<file path="config.mk">
export PLATFORM = asap7
export DESIGN_NAME = pipe_stage_reg
export DESIGN_NICKNAME = d
export VERILOG_FILES = /design/src/rtl/pipe_pkg.sv /design/src/rtl/pipe_sat_counter.sv /design/src/rtl/pipe_stage_reg.sv
export SDC_FILE = /design/constraint.sdc
export NUM_CORES = 1
export LEC_CHECK = 0
export BUFFER_PORTS_ARGS = -buffer_cell BUFx2_ASAP7_75t_R
export CAP_MARGIN = 0
export CORE_UTILIZATION = 49
export CORNER = WC
export DETAILED_ROUTE_END_ITERATION = 8
export GPL_TIMING_DRIVEN = 0
export PLACE_DENSITY = 0.72
export SYNTH_ARGS = -nofsm -noshare
export SYNTH_HDL_FRONTEND = slang
export SYNTH_HIERARCHICAL = 1
export SYNTH_MINIMUM_KEEP_SIZE = 0
export SYNTH_SLANG_ARGS = --single-unit
export TNS_END_PERCENT = 100
</file>
<file path="constraint.sdc">
# times in ps, capacitances in fF
create_clock -name i_clk -period 560 [get_ports i_clk]
set_input_delay 84 -clock i_clk [delete_from_list [all_inputs] [get_ports i_clk]]
set_output_delay 84 -clock i_clk [all_outputs]
set_load 2 [all_outputs]
</file>
<file path="src/rtl/pipe_pkg.sv">
// Shared types for the pipeline stage register.
// Latency: n/a (types and helpers only).
// Backpressure: n/a.
//
// pipe_state_e : occupancy state of a stage (empty, main held, main+skid held)
// OCC_W        : width of the occupancy report
// occ_of()     : maps a state to its entry count
package pipe_pkg;

    typedef enum logic [1:0] {
        ST_EMPTY = 2'd0,
        ST_FULL  = 2'd1,
        ST_SKID  = 2'd2
    } pipe_state_e;

    localparam int OCC_W = 2;

    function automatic logic [OCC_W-1:0] occ_of(input pipe_state_e st);
        logic [OCC_W-1:0] occ;
        occ = '0;
        case (st)
            ST_EMPTY: occ = 2'd0;
            ST_FULL:  occ = 2'd1;
            ST_SKID:  occ = 2'd2;
            default:  occ = 2'd0;
        endcase
        return occ;
    endfunction

endpackage

</file>
<file path="src/rtl/pipe_sat_counter.sv">
// Saturating event counter used for stall-cycle monitoring.
// Latency: count reflects an increment one clock after i_inc is sampled.
// Backpressure: none; sticks at all-ones instead of wrapping.
//
// Ports:
//   i_clk   : clock, rising edge
//   i_reset : asynchronous reset, active-low, clears the count
//   i_inc   : increment request for this cycle
//   o_cnt   : current count
module pipe_sat_counter #(
    parameter int CNT_W = 16
) (
    input  logic             i_clk,
    input  logic             i_reset,
    input  logic             i_inc,
    output logic [CNT_W-1:0] o_cnt
);

    logic [CNT_W-1:0] cnt_q;
    logic [CNT_W-1:0] cnt_d;

    always_comb begin
        cnt_d = cnt_q;
        if (i_inc && (cnt_q != {CNT_W{1'b1}})) begin
            cnt_d = cnt_q + CNT_W'(1);
        end
    end

    always_ff @(posedge i_clk or negedge i_reset) begin
        if (!i_reset) begin
            cnt_q <= '0;
        end else begin
            cnt_q <= cnt_d;
        end
    end

    assign o_cnt = cnt_q;

endmodule

</file>
<file path="src/rtl/pipe_stage_reg.sv">
// Pipeline stage register with valid/ready handshake, flush and optional skid entry.
// Latency: 1 cycle from accept to o_valid.
// Backpressure: SKID=1 absorbs one extra beat and drives a registered o_ready;
//               SKID=0 holds one beat and o_ready follows i_ready combinationally.
//
// Ports:
//   i_clk, i_reset         : clock (rising edge), asynchronous active-low reset
//   i_flush                : drop every held entry (data regs keep stale contents)
//   i_valid/o_ready/i_data : upstream handshake and payload
//   o_valid/i_ready/o_data : downstream handshake and payload (main register)
//   o_occupancy            : held entries, 0..2
//   o_stall_cnt            : saturating count of cycles with o_valid & ~i_ready
module pipe_stage_reg
    import pipe_pkg::*;
#(
    parameter int DATA_W = 32,
    parameter int SKID   = 1,
    parameter int CNT_W  = 16
) (
    input  logic              i_clk,
    input  logic              i_reset,
    input  logic              i_flush,
    input  logic              i_valid,
    output logic              o_ready,
    input  logic [DATA_W-1:0] i_data,
    output logic              o_valid,
    input  logic              i_ready,
    output logic [DATA_W-1:0] o_data,
    output logic [OCC_W-1:0]  o_occupancy,
    output logic [CNT_W-1:0]  o_stall_cnt
);

    pipe_state_e       state_q;
    pipe_state_e       state_d;
    logic [DATA_W-1:0] main_q;
    logic [DATA_W-1:0] main_d;
    logic [DATA_W-1:0] skid_dat;
    logic              skid_load;
    logic              accept;
    logic              deliver;

    assign o_valid     = (state_q != ST_EMPTY);
    assign o_data      = main_q;
    assign o_occupancy = occ_of(state_q);
    assign accept      = i_valid & o_ready;
    assign deliver     = o_valid & i_ready;

    // Skid entry and the ready source are the only structural differences
    // between the two modes.
    generate
        if (SKID != 0) begin : g_skid
            logic [DATA_W-1:0] skid_q;

            always_ff @(posedge i_clk or negedge i_reset) begin
                if (!i_reset) begin
                    skid_q <= '0;
                end else if (skid_load) begin
                    skid_q <= i_data;
                end
            end

            assign skid_dat = skid_q;
            // Registered ready: a function of state only, so no combinational
            // path from i_ready back to the upstream stage.
            assign o_ready  = (state_q != ST_SKID);
        end else begin : g_noskid
            assign skid_dat = '0;
            assign o_ready  = (state_q == ST_EMPTY) | i_ready;
        end
    endgenerate

    always_comb begin
        state_d   = state_q;
        main_d    = main_q;
        skid_load = 1'b0;

        if (SKID != 0) begin
            case (state_q)
                ST_EMPTY: begin
                    if (i_valid) begin
                        main_d  = i_data;
                        state_d = ST_FULL;
                    end
                end
                ST_FULL: begin
                    if (i_ready) begin
                        if (i_valid) begin
                            main_d = i_data;
                        end else begin
                            state_d = ST_EMPTY;
                        end
                    end else if (i_valid) begin
                        // Downstream stalled while upstream still had a beat in
                        // flight: park it in the skid entry.
                        skid_load = 1'b1;
                        state_d   = ST_SKID;
                    end
                end
                ST_SKID: begin
                    if (i_ready) begin
                        main_d  = skid_dat;
                        state_d = ST_FULL;
                    end
                end
                default: begin
                    state_d = ST_EMPTY;
                end
            endcase
        end else begin
            if (accept) begin
                main_d  = i_data;
                state_d = ST_FULL;
            end else if (deliver) begin
                state_d = ST_EMPTY;
            end else if (state_q == ST_SKID) begin
                state_d = ST_EMPTY;
            end
        end

        // Flush discards both the accept and the deliver of this cycle; the
        // data registers are left untouched since they are invalid afterwards.
        if (i_flush) begin
            state_d   = ST_EMPTY;
            main_d    = main_q;
            skid_load = 1'b0;
        end
    end

    always_ff @(posedge i_clk or negedge i_reset) begin
        if (!i_reset) begin
            state_q <= ST_EMPTY;
            main_q  <= '0;
        end else begin
            state_q <= state_d;
            main_q  <= main_d;
        end
    end

    pipe_sat_counter #(
        .CNT_W (CNT_W)
    ) u_stall_cnt (
        .i_clk   (i_clk),
        .i_reset (i_reset),
        .i_inc   (o_valid & ~i_ready),
        .o_cnt   (o_stall_cnt)
    );

endmodule

</file>
==> results of run 1 <==
[per-layer routing]
layer,vias up,GRT usage
M1,1665,-
M2,2396,0.1890
M3,265,0.1792
M4,64,0.02688
M5,0,0.03909
M6,0,0
M7,-,0
[path summary, 6_finish.rpt]
path | from | to | depth (start not counted)
max | state_q[0] | u_stall_cnt/o_cnt[5] | 7
min | i_reset | u_stall_cnt/o_cnt[10] | 2
max reg2reg | state_q[0] | u_stall_cnt/o_cnt[5] | 7
min reg2reg | u_stall_cnt/o_cnt[15] | u_stall_cnt/o_cnt[15] | 1
max in group asynchronous | i_reset | g_skid.skid_q[17] | 3
min in group i_clk | i_data[9] | g_skid.skid_q[9] | 2
[final cells by class]
| type | instances | area (um^2) | area share |
|---|---|---|---|
| sequential | 82 | 31.08 | 0.3996 |
| multi-input combinational | 254 | 26.30 | 0.3381 |
| timing repair buffer | 89 | 7.013 | 0.09014 |
| tie | 82 | 3.587 | 0.04610 |
| buffer | 31 | 3.528 | 0.04535 |
| tap | 82 | 2.391 | 0.03073 |
| inverter | 53 | 2.333 | 0.02998 |
| clock buffer | 12 | 1.239 | 0.01593 |
| clock inverter | 4 | 0.3208 | 0.004123 |
[critical path, delay by kind of cell, from the launching register on]
| kind | cells | cell delay (ps) |
|---|---|---|
| flops | 1 | 115 |
| compound gates | 1 | 37 |
| simple gates | 2 | 153 |
| xor+xnor | 1 | 46 |
| buf+inv | 3 | 152 |
[logic make-up after synthesis]
family,count (synthesis)
buffers and inverters,84
AOI/OAI and AO/OA,176
xor gates and xnor gates,9
and+or+nand+nor,69
DFF,82
other,2
[state kept, by name, indices dropped and copies added, names as in the netlist]
register / count
o_data: 32
g_skid.skid_q: 32
u_stall_cnt/o_cnt: 16
state_q: 2
[power breakdown]
group,switching [W],leakage [nW],internal [W]
Sequential,0.0000244,208,0.000167
Clock,0.0000454,25.0,0.0000326
Combinational,0.0000626,479,0.0000699
[per-stage QoR]
stage	setup slack, ps	cell area [um^2]	std cells	hold WS, ps
floorplan	60.89	66.82	502	55.75
global placement	29.47	75.48	670	87.40
detailed placement	21.51	76.15	672	87.44
CTS	13.51	77.78	689	7.732
global route	9.459	77.80	689	3.249
finish	25.64	77.80	689	10.16
[repair_timing]
item | in CTS | in global routing
hold buffers | 1 | 0
endpoints found under the hold margin | 4 | 0
endpoints found under the setup margin | 0 | 1
gates resized for setup | 0 | 1
[layout by cell type (no fill, tap or decap), types with 2 or more instances in the layout]
cell type,count
BUFx12f,3
AO21x2,20
TIEHIx1,82
OR3x1,10
DFFASRHQNx1,82
OA21x2,36
BUFx2,98
NOR2x1,36
OAI21x1,3
XNOR2x1,4
AND2x2,3
BUFx4,10
OR4x1,8
NAND2x1,6
BUFx4f,5
BUFx6f,5
INVx1,52
AO21x1,49
INVx4,2
INVx3,2
XNOR2x2,5
BUFx3,8
AOI21x1,67
NOR3x1,3
BUFx16f,2
==> out/metrics.cfg, run 1 <==
[outcome]
status=complete, no violations

[yosys]
synthAdderAreaFrac=0
seq_area_frac_synth=0.4909
synth_area_leaders=DFFASRHQNx1, AOI21x1, AO21x1
synth_ff_type=DFFASRHQNx1
yosysMostFrequentCell=DFFASRHQNx1
synth_comb_area_leader=compound AO/OA/AOI/OAI gates
synth-simple-area-share=0.1025
yosysTopAreaCellShare=0.4909
async_flop_share=1.000
synth_top_area_cell=DFFASRHQNx1
synth_commonest_cells=DFFASRHQNx1, AOI21x1, INVx1
syn_avg_cell_area_um2=0.1500
synthCells=422
netlist_area_um2=63.32
synth_compound_area_frac=0.2892
ys_warn_count=33
ys_types=26
ys_ff_latch=82
synth-xor-area-share=0.02372

[floorplan]
ioPinCount=89
initial_core_util=0.5044
die_x_um=13.37
die_y_um=13.37
die_area_um2=178.7
num_rows=41
coreArea_um2=125.5

[clock_network]
cts_buffer_depth=2
htree_levels=3
cts_setup_buffers=0
clk_latency_ps=93
numCtsBuffers=9
clk_pin_slew_ps=37
cts-root-buf=BUFx4
clock-sinks=82
cts_tree=built

[sta]
max_slew_margin=0.6853
setup_viol=0
tightest_slew_ps=100.7
fmax_ghz=1.871
fin_crit_ps=534.4
slew_violations=0
final.period_utilization=0.9542
rsz0062_at_grt=no
setup_tns_ps=0
fin_skew_ps=6.345
finalHoldViolCount=0

[grt]
grt_pass1_vias=4330
overflow=0
grt_pass1_wl_mm=2.022
grt_use_total=0.08818
grt_max_degree=40

[critical_path]
critPathSlowestCell=DFFASRHQNx1
reg2reg_slack_ps=26
critPathMaxStageDelay_ps=115
cp-start-kind=flip-flop
critPathKind=reg -> reg
crit_path_end_kind=flip-flop
crit_top_cell=OR4x1
crit_fanout=10
crit_arrival_ps=599
required_ps=624
crit_chain=BUFx2 -> BUFx3 -> AOI21x1 -> INVx1 -> OR4x1 -> OR4x1 -> XNOR2x2

[route]
drt_iter0_markers=124
wl_m3_um=626
drt_pass1_iterations=3
wl_m2_um=438
post_drt_via_cell_ratio=6.372
wl_m4_um=111
drc=0
via_count=4390
drt.antenna.violating_nets=0
wl_per_cell_um=1.800
top_layer=M5
wirelength_mm=1.240

[layout]
n_antenna_cell=0
finish.utilization=0.6197
drive_above_1_share=0.3361
synthToLayoutAreaGrowth_pct=22.86
final_nets=639
fillers=698

[power]
power_leakage_nw=711.7
power_w=0.0004028
power.density_nw_per_um2=5178
ir_drop_uv=1710

[placed_design]
hpwl_um=913.1
numPortBuffers=86
gp_congestion=0.5294

[job]
maxCapViolCount=0

[min_path]
hp-class=in -> async

Note: power is estimated with default switching activity, not from simulation.
==> run 2, diff against run 1 <==
--- a/config.mk
+++ b/config.mk
@@ -5,13 +5,13 @@
 export SDC_FILE = /design/constraint.sdc
 export NUM_CORES = 1
 export LEC_CHECK = 0
-export BUFFER_PORTS_ARGS = -buffer_cell BUFx2_ASAP7_75t_R
-export CAP_MARGIN = 0
+export CAP_MARGIN = 20
 export CORE_UTILIZATION = 49
 export CORNER = WC
 export DETAILED_ROUTE_END_ITERATION = 8
+export DONT_BUFFER_PORTS = 1
 export GPL_TIMING_DRIVEN = 0
-export PLACE_DENSITY = 0.72
+export PLACE_DENSITY = 0.65
 export SYNTH_ARGS = -nofsm -noshare
 export SYNTH_HDL_FRONTEND = slang
 export SYNTH_HIERARCHICAL = 1
==> run 2 against run 1 <==
  * Critical endpoint unchanged
  * Sequential power about the same
  * Power decreased by 2.9%
  * Hold slack got worse by 4.2 ps
  * Die area unchanged
==> out/metrics.cfg, run 2 (same netlist as run 1, synthesis figures left out) <==
[outcome]
status=complete, no violations

[sta]
fin_skew_ps=6.145  ; -0.2001 ps
finalHoldViolCount=0  ; unchanged
setup_tns_ps=0  ; unchanged
setup_viol=0  ; unchanged
fin_crit_ps=527.2  ; -7.129 ps
hold_slack_ps=5.969  ; -4.189 ps
final.period_utilization=0.9415  ; -0.01273
tightest_slew_ps=179.0  ; +78.26 ps
max_slew_margin=0.4407  ; -0.2446
fmax_ghz=1.897  ; +1.4%
rsz0062_at_grt=no
slew_violations=0  ; unchanged

[critical_path]
critPathSlowestCell=DFFASRHQNx1
cp-start-kind=flip-flop
crit_path_end_kind=flip-flop
crit_arrival_ps=592  ; -7 ps
critPathBufInv=3  ; unchanged
critPathKind=reg -> reg
critPathMaxStageDelay_ps=114  ; about the same
required_ps=624  ; about the same
crit_top_cell=OR4x1
crit_chain=BUFx2 -> BUFx3 -> AOI21x1 -> INVx1 -> OR4x1 -> OR4x1 -> XNOR2x2
crit_fanout=10  ; unchanged
crit_family=simple AND/OR/NAND/NOR gates

[min_path]
hp-class=in -> reg

[job]
maxCapViolCount=0  ; unchanged

[floorplan]
die_area_um2=178.7  ; unchanged
die_y_um=13.37  ; unchanged
num_rows=41  ; unchanged
initial_core_util=0.5044  ; unchanged
ioPinCount=89  ; unchanged
die_x_um=13.37  ; unchanged
coreArea_um2=125.5  ; unchanged

[layout]
final_cell_mix=DFFASRHQNx1, TIEHIx1, AOI21x1
final_nets=595  ; -6.9%
n_antenna_cell=0  ; unchanged
drive_above_1_share=0.2829  ; -0.05316
synthToLayoutAreaGrowth_pct=17.36
fillers=663  ; -5.0%

[clock_network]
clock-sinks=82  ; unchanged
clk_latency_ps=93  ; about the same
cts_tree=built
cts_buffer_depth=2  ; unchanged
cts-root-buf=BUFx4
htree_levels=3  ; unchanged
numCtsBuffers=9  ; unchanged
clk_pin_slew_ps=36  ; -2 ps

[grt]
overflow=0  ; unchanged
grt_pass1_vias=4094  ; -5.5%
grt_pass1_wl_mm=2.045  ; +1.1%
grt_max_degree=83  ; +110%
grt_use_total=0.09096  ; +0.002775

[placed_design]
hpwl_um=841.1  ; -7.9%
gp_congestion=0.5377  ; +1.6%
numPortBuffers=0  ; -100%

[route]
drt_pass1_iterations=4  ; +1
drc=0  ; unchanged
wirelength_mm=1.275  ; +2.8%
drt_iter0_markers=57  ; -54%
drt.antenna.violating_nets=0  ; unchanged
post_drt_via_cell_ratio=6.589  ; +3.4%
via_count=4243  ; -3.3%
wl_per_cell_um=1.980  ; +10%

[power]
ir_drop_uv=1808  ; +5.7%
power_leakage_nw=660.4  ; -7.2%
power_w=0.0003910  ; -2.9%
power.density_nw_per_um2=5262  ; +1.6%

## run 2: changes by cell type in the layout (fill, tap and decap cells not counted)
cell,before,now
INVx4,2,1
BUFx8,1,3
BUFx16f,2,0
BUFx10,0,1
BUFx4,10,9
INVx3,2,0
BUFx2,98,56
## run 2: stage by stage
step           setup WS (ps)  std cells  utilization  instance area [um^2]
5_1_grt                14.18        644       0.5920                 74.31
2_1_floorplan          60.89        502            -                 66.82
3_3_place_gp           28.86        584       0.5513                 69.21
6_report               32.77        644       0.5920                 74.31
3_5_place_dp           27.99        584       0.5513                 69.21
4_1_cts                16.36        632       0.5849                 73.42
## run 2: timing repair
action	4_1_cts	5_1_grt
hold buffers	33	12
endpoints found under the hold margin	114	12
endpoints found under the setup margin	0	1
setup buffers	0	0
## run 2: per-layer routing
metal  GRT usage  wire [um]
M7             0          0
M6             0          0
M5       0.04424         73
M4       0.03203        131
M3        0.1738        608
M2        0.2008        461
## run 2: power breakdown
part           leakage (nW)  internal, W  switching, W
clock network          29.0    0.0000412     0.0000434
registers               208     0.000167     0.0000244
logic                   423    0.0000567     0.0000572
total                   660     0.000265      0.000125
## run 2: area by class of cell
type,instances,area (um^2),share of cell area
multi-input cells,254,26.30,0.3539
inverters,53,2.333,0.03139
clock inverters,1,0.08748,0.001177
tie cells,82,3.587,0.04826
repair buffers,45,3.383,0.04552
well taps,82,2.391,0.03218
plain buffers,31,3.528,0.04748
clock buffers,14,1.618,0.02178
flip-flops and latches,82,31.08,0.4183
## run 2: path summary, 6_finish.rpt
| kind | start | end | slack [ps] | cells after the start |
|---|---|---|---|---|
| hold / removal | i_data[27] | o_data[27] | 6 | 3 |
| setup reg to reg | state_q[0] | u_stall_cnt/o_cnt[5] | 33 | 7 |
| hold reg to reg | u_stall_cnt/o_cnt[15] | u_stall_cnt/o_cnt[15] | 88 | 1 |
| min in group asynchronous | i_reset | u_stall_cnt/o_cnt[11] | 9 | 1 |
| max in group asynchronous | i_reset | o_data[31] | 491 | 1 |
| setup / recovery | state_q[0] | u_stall_cnt/o_cnt[5] | 33 | 7 |
## run 2: worst register-to-register path, delay by kind of cell (launching register included)
family / cells / stage delay (ps)
simple gates: 2 / 151
buf+inv: 3 / 151
flops: 1 / 114
xor+xnor: 1 / 45
compound gates: 1 / 38
==> run 3, diff against run 2 <==
--- a/config.mk
+++ b/config.mk
@@ -14,7 +14,5 @@
 export PLACE_DENSITY = 0.65
 export SYNTH_ARGS = -nofsm -noshare
 export SYNTH_HDL_FRONTEND = slang
-export SYNTH_HIERARCHICAL = 1
-export SYNTH_MINIMUM_KEEP_SIZE = 0
 export SYNTH_SLANG_ARGS = --single-unit
 export TNS_END_PERCENT = 100
==> run 3 against run 2 <==
  * Synthesized area shrank 1.5%
  * Non-clock buffer count rose by 14
  * Critical path depth down 3
  * Routed wire length is 1.3% higher
  * Sequential power up 5%
  * Critical endpoint is now o_ready
==> out/metrics.cfg, run 3 <==
[grt]
grt_pass1_wl_mm=2.069  ; +1.2%
grt_use_total=0.09241  ; +0.001449
grt_max_degree=83  ; unchanged
grt_pass1_vias=4071  ; -0.56%
overflow=0  ; unchanged

[critical_path]
crit_arrival_ps=438  ; -154 ps
cp-start-kind=flip-flop
crit_path_end_kind=primary output
critPathKind=reg -> out
crit_fanout=10  ; unchanged
required_ps=476  ; -148 ps

[layout]
drive_above_1_share=0.2752  ; -0.007704
final_common_cell=BUFx2
n_antenna_cell=0  ; unchanged
final_nets=617  ; +3.7%
finish.utilization=0.5993  ; +0.007334
synthToLayoutAreaGrowth_pct=19.50
fillers=690  ; +4.1%
finalNonFillerCells=667  ; +3.6%
final_cell_mix=BUFx2, DFFASRHQNx1, TIEHIx1

[yosys]
netlist_area_um2=62.36  ; -1.5%
synth_area_leaders=DFFASRHQNx1, AOI21x1, AO21x1
ys_ff_latch=82  ; unchanged
ys_types=23  ; -12%
ys_warn_count=1  ; -97%
synthCells=429  ; +1.7%
synth_top_area_cell=DFFASRHQNx1
synth_ff_type=DFFASRHQNx1
seq_area_frac_synth=0.4985  ; +0.007575
yosysTopAreaCellShare=0.4985  ; +0.007575
synth_commonest_cells=DFFASRHQNx1, AO21x1, AOI21x1
yosysMostFrequentCell=DFFASRHQNx1
syn_avg_cell_area_um2=0.1454  ; -3.1%
async_flop_share=1.000  ; unchanged

[route]
drc=0  ; unchanged
wl_m2_um=495  ; +7.4%
wl_m3_um=583  ; -4.1%
via_count=4409  ; +3.9%
post_drt_via_cell_ratio=6.610  ; +0.33%
drt_pass1_iterations=4  ; unchanged
wl_per_cell_um=1.937  ; -2.2%
wirelength_mm=1.292  ; +1.3%
drt_iter0_markers=107  ; +88%
drt.antenna.violating_nets=0  ; unchanged
wl_m4_um=151  ; +15%

[sta]
finalHoldViolCount=0  ; unchanged
worst_slack_ps=38.09  ; +5.323 ps
setup_viol=0  ; unchanged
setup_tns_ps=0  ; unchanged
fin_crit_ps=521.9  ; -5.323 ps
fmax_ghz=1.916  ; +1.0%
slew_violations=0  ; unchanged
final.period_utilization=0.9320  ; -0.009505
rsz0062_at_grt=no
fin_skew_ps=6.803  ; +0.6585 ps
hold_slack_ps=3.951  ; -2.019 ps
tightest_slew_ps=194.4  ; +15.48 ps
max_slew_margin=0.3924  ; -0.04839

[job]
maxCapViolCount=0  ; unchanged

[clock_network]
cts_setup_buffers=0  ; unchanged
cts-root-buf=BUFx4
clk_latency_ps=94  ; about the same
cts_buffer_depth=2  ; unchanged
clock-sinks=82  ; unchanged
htree_levels=3  ; unchanged
clk_pin_slew_ps=38  ; +2 ps
numCtsBuffers=9  ; unchanged
cts_tree=built

[placed_design]
dp_cells=592  ; +1.4%
gp_congestion=0.5140  ; -4.4%
hpwl_um=886.7  ; +5.4%
pre_cts_ws_ps=104.8  ; +76.81 ps
numPortBuffers=0  ; unchanged

[floorplan]
coreArea_um2=124.3  ; -0.95%
initial_core_util=0.5015  ; -0.002885
die_y_um=13.28  ; -0.64%
num_rows=41  ; unchanged
ioPinCount=89  ; unchanged
die_area_um2=176.4  ; -1.3%
die_x_um=13.28  ; -0.64%

[power]
power_leakage_nw=634.7  ; -3.9%
ir_drop_uv=3276  ; +81%
power.density_nw_per_um2=5606  ; +6.5%

[min_path]
hp-class=in -> reg

[outcome]
status=complete, no violations

==> run 3: cell count changes in the layout (fill, tap and decap cells not counted), sizes merged, moves of 2 or more <==
cell   previous run  this run
AND4              1         6
OAI21             3         0
NOR2             37        41
AOI21            67        69
OR3              10         4
AND3              0         4
AND2              3         5
OA21             36        32
NOR3              3         0
INV              54        57
OA211             0         2
BUF              90       103
==> run 3: timing repair <==
item / CTS / global route
hold buffers: 33 / 26
endpoints found under the hold margin: 116 / 37
endpoints found under the setup margin: 0 / 1
==> run 3: logic make-up after synthesis <==
logic type / share of synthesized area
AO/OA/AOI/OAI: 0.2843
XOR/XNOR: 0.02572
buffers and inverters: 0.07575
flip-flops: 0.4985
other: 0.0007014
AND/OR/NAND/NOR: 0.1150
==> run 3: worst paths after layout <==
check | slack [ps] | endpoint | start | depth (start not counted)
max | 38 | o_ready | state_q[0] | 4
max reg2reg | 98 | u_stall_cnt.o_cnt[11] | u_stall_cnt.o_cnt[4] | 5
min in group asynchronous | 24 | u_stall_cnt.o_cnt[13] | i_reset | 2
min | 4 | o_data[16] | i_data[16] | 3
min reg2reg | 100 | o_data[4] | o_data[4] | 2
max in group asynchronous | 462 | o_data[9] | i_reset | 2
==> run 3: critical path, cell delays in order (launching register included) <==
cell	delay [ps]
DFFASRHQNx1	113
BUFx2	68
AND2x2	62
BUFx2	63
INVx1	35
==> run 3: final cells by class <==
type,instances,area [um^2],area share
buffer,31,2.362,0.03170
clock buffer,13,1.575,0.02113
clock inverter,3,0.2333,0.003131
inverter,54,2.377,0.03189
multi-input combinational,261,26.51,0.3557
sequential,82,31.08,0.4171
tap,82,2.391,0.03209
tie,82,3.587,0.04813
timing repair buffer,59,4.403,0.05909
==> run 3: where the power goes <==
group           total, W  switching, W  internal, W
combinational   0.000128     0.0000660    0.0000614
clock          0.0000885     0.0000462    0.0000422
sequential      0.000202     0.0000288     0.000172
total           0.000418      0.000141     0.000276
==> run 3: layer usage <==
layer  up-vias  global-route usage  part of all wire
M7           -                   0                 0
M3         300              0.1659              0.45
M2        2407              0.2190              0.38
M5           0             0.04012             0.048
M6           0                   0                 0
M4          58             0.03647              0.12
M1        1644                   -                 -
==> run 3: metrics by stage <==
step           area (um^2)  total power (W)
3_5_place_dp         68.29        0.0003233
6_report             74.52        0.0004178
2_1_floorplan        65.90        0.0003097
4_1_cts              72.61        0.0004165
3_3_place_gp         68.29        0.0003213
5_1_grt              74.52        0.0004340
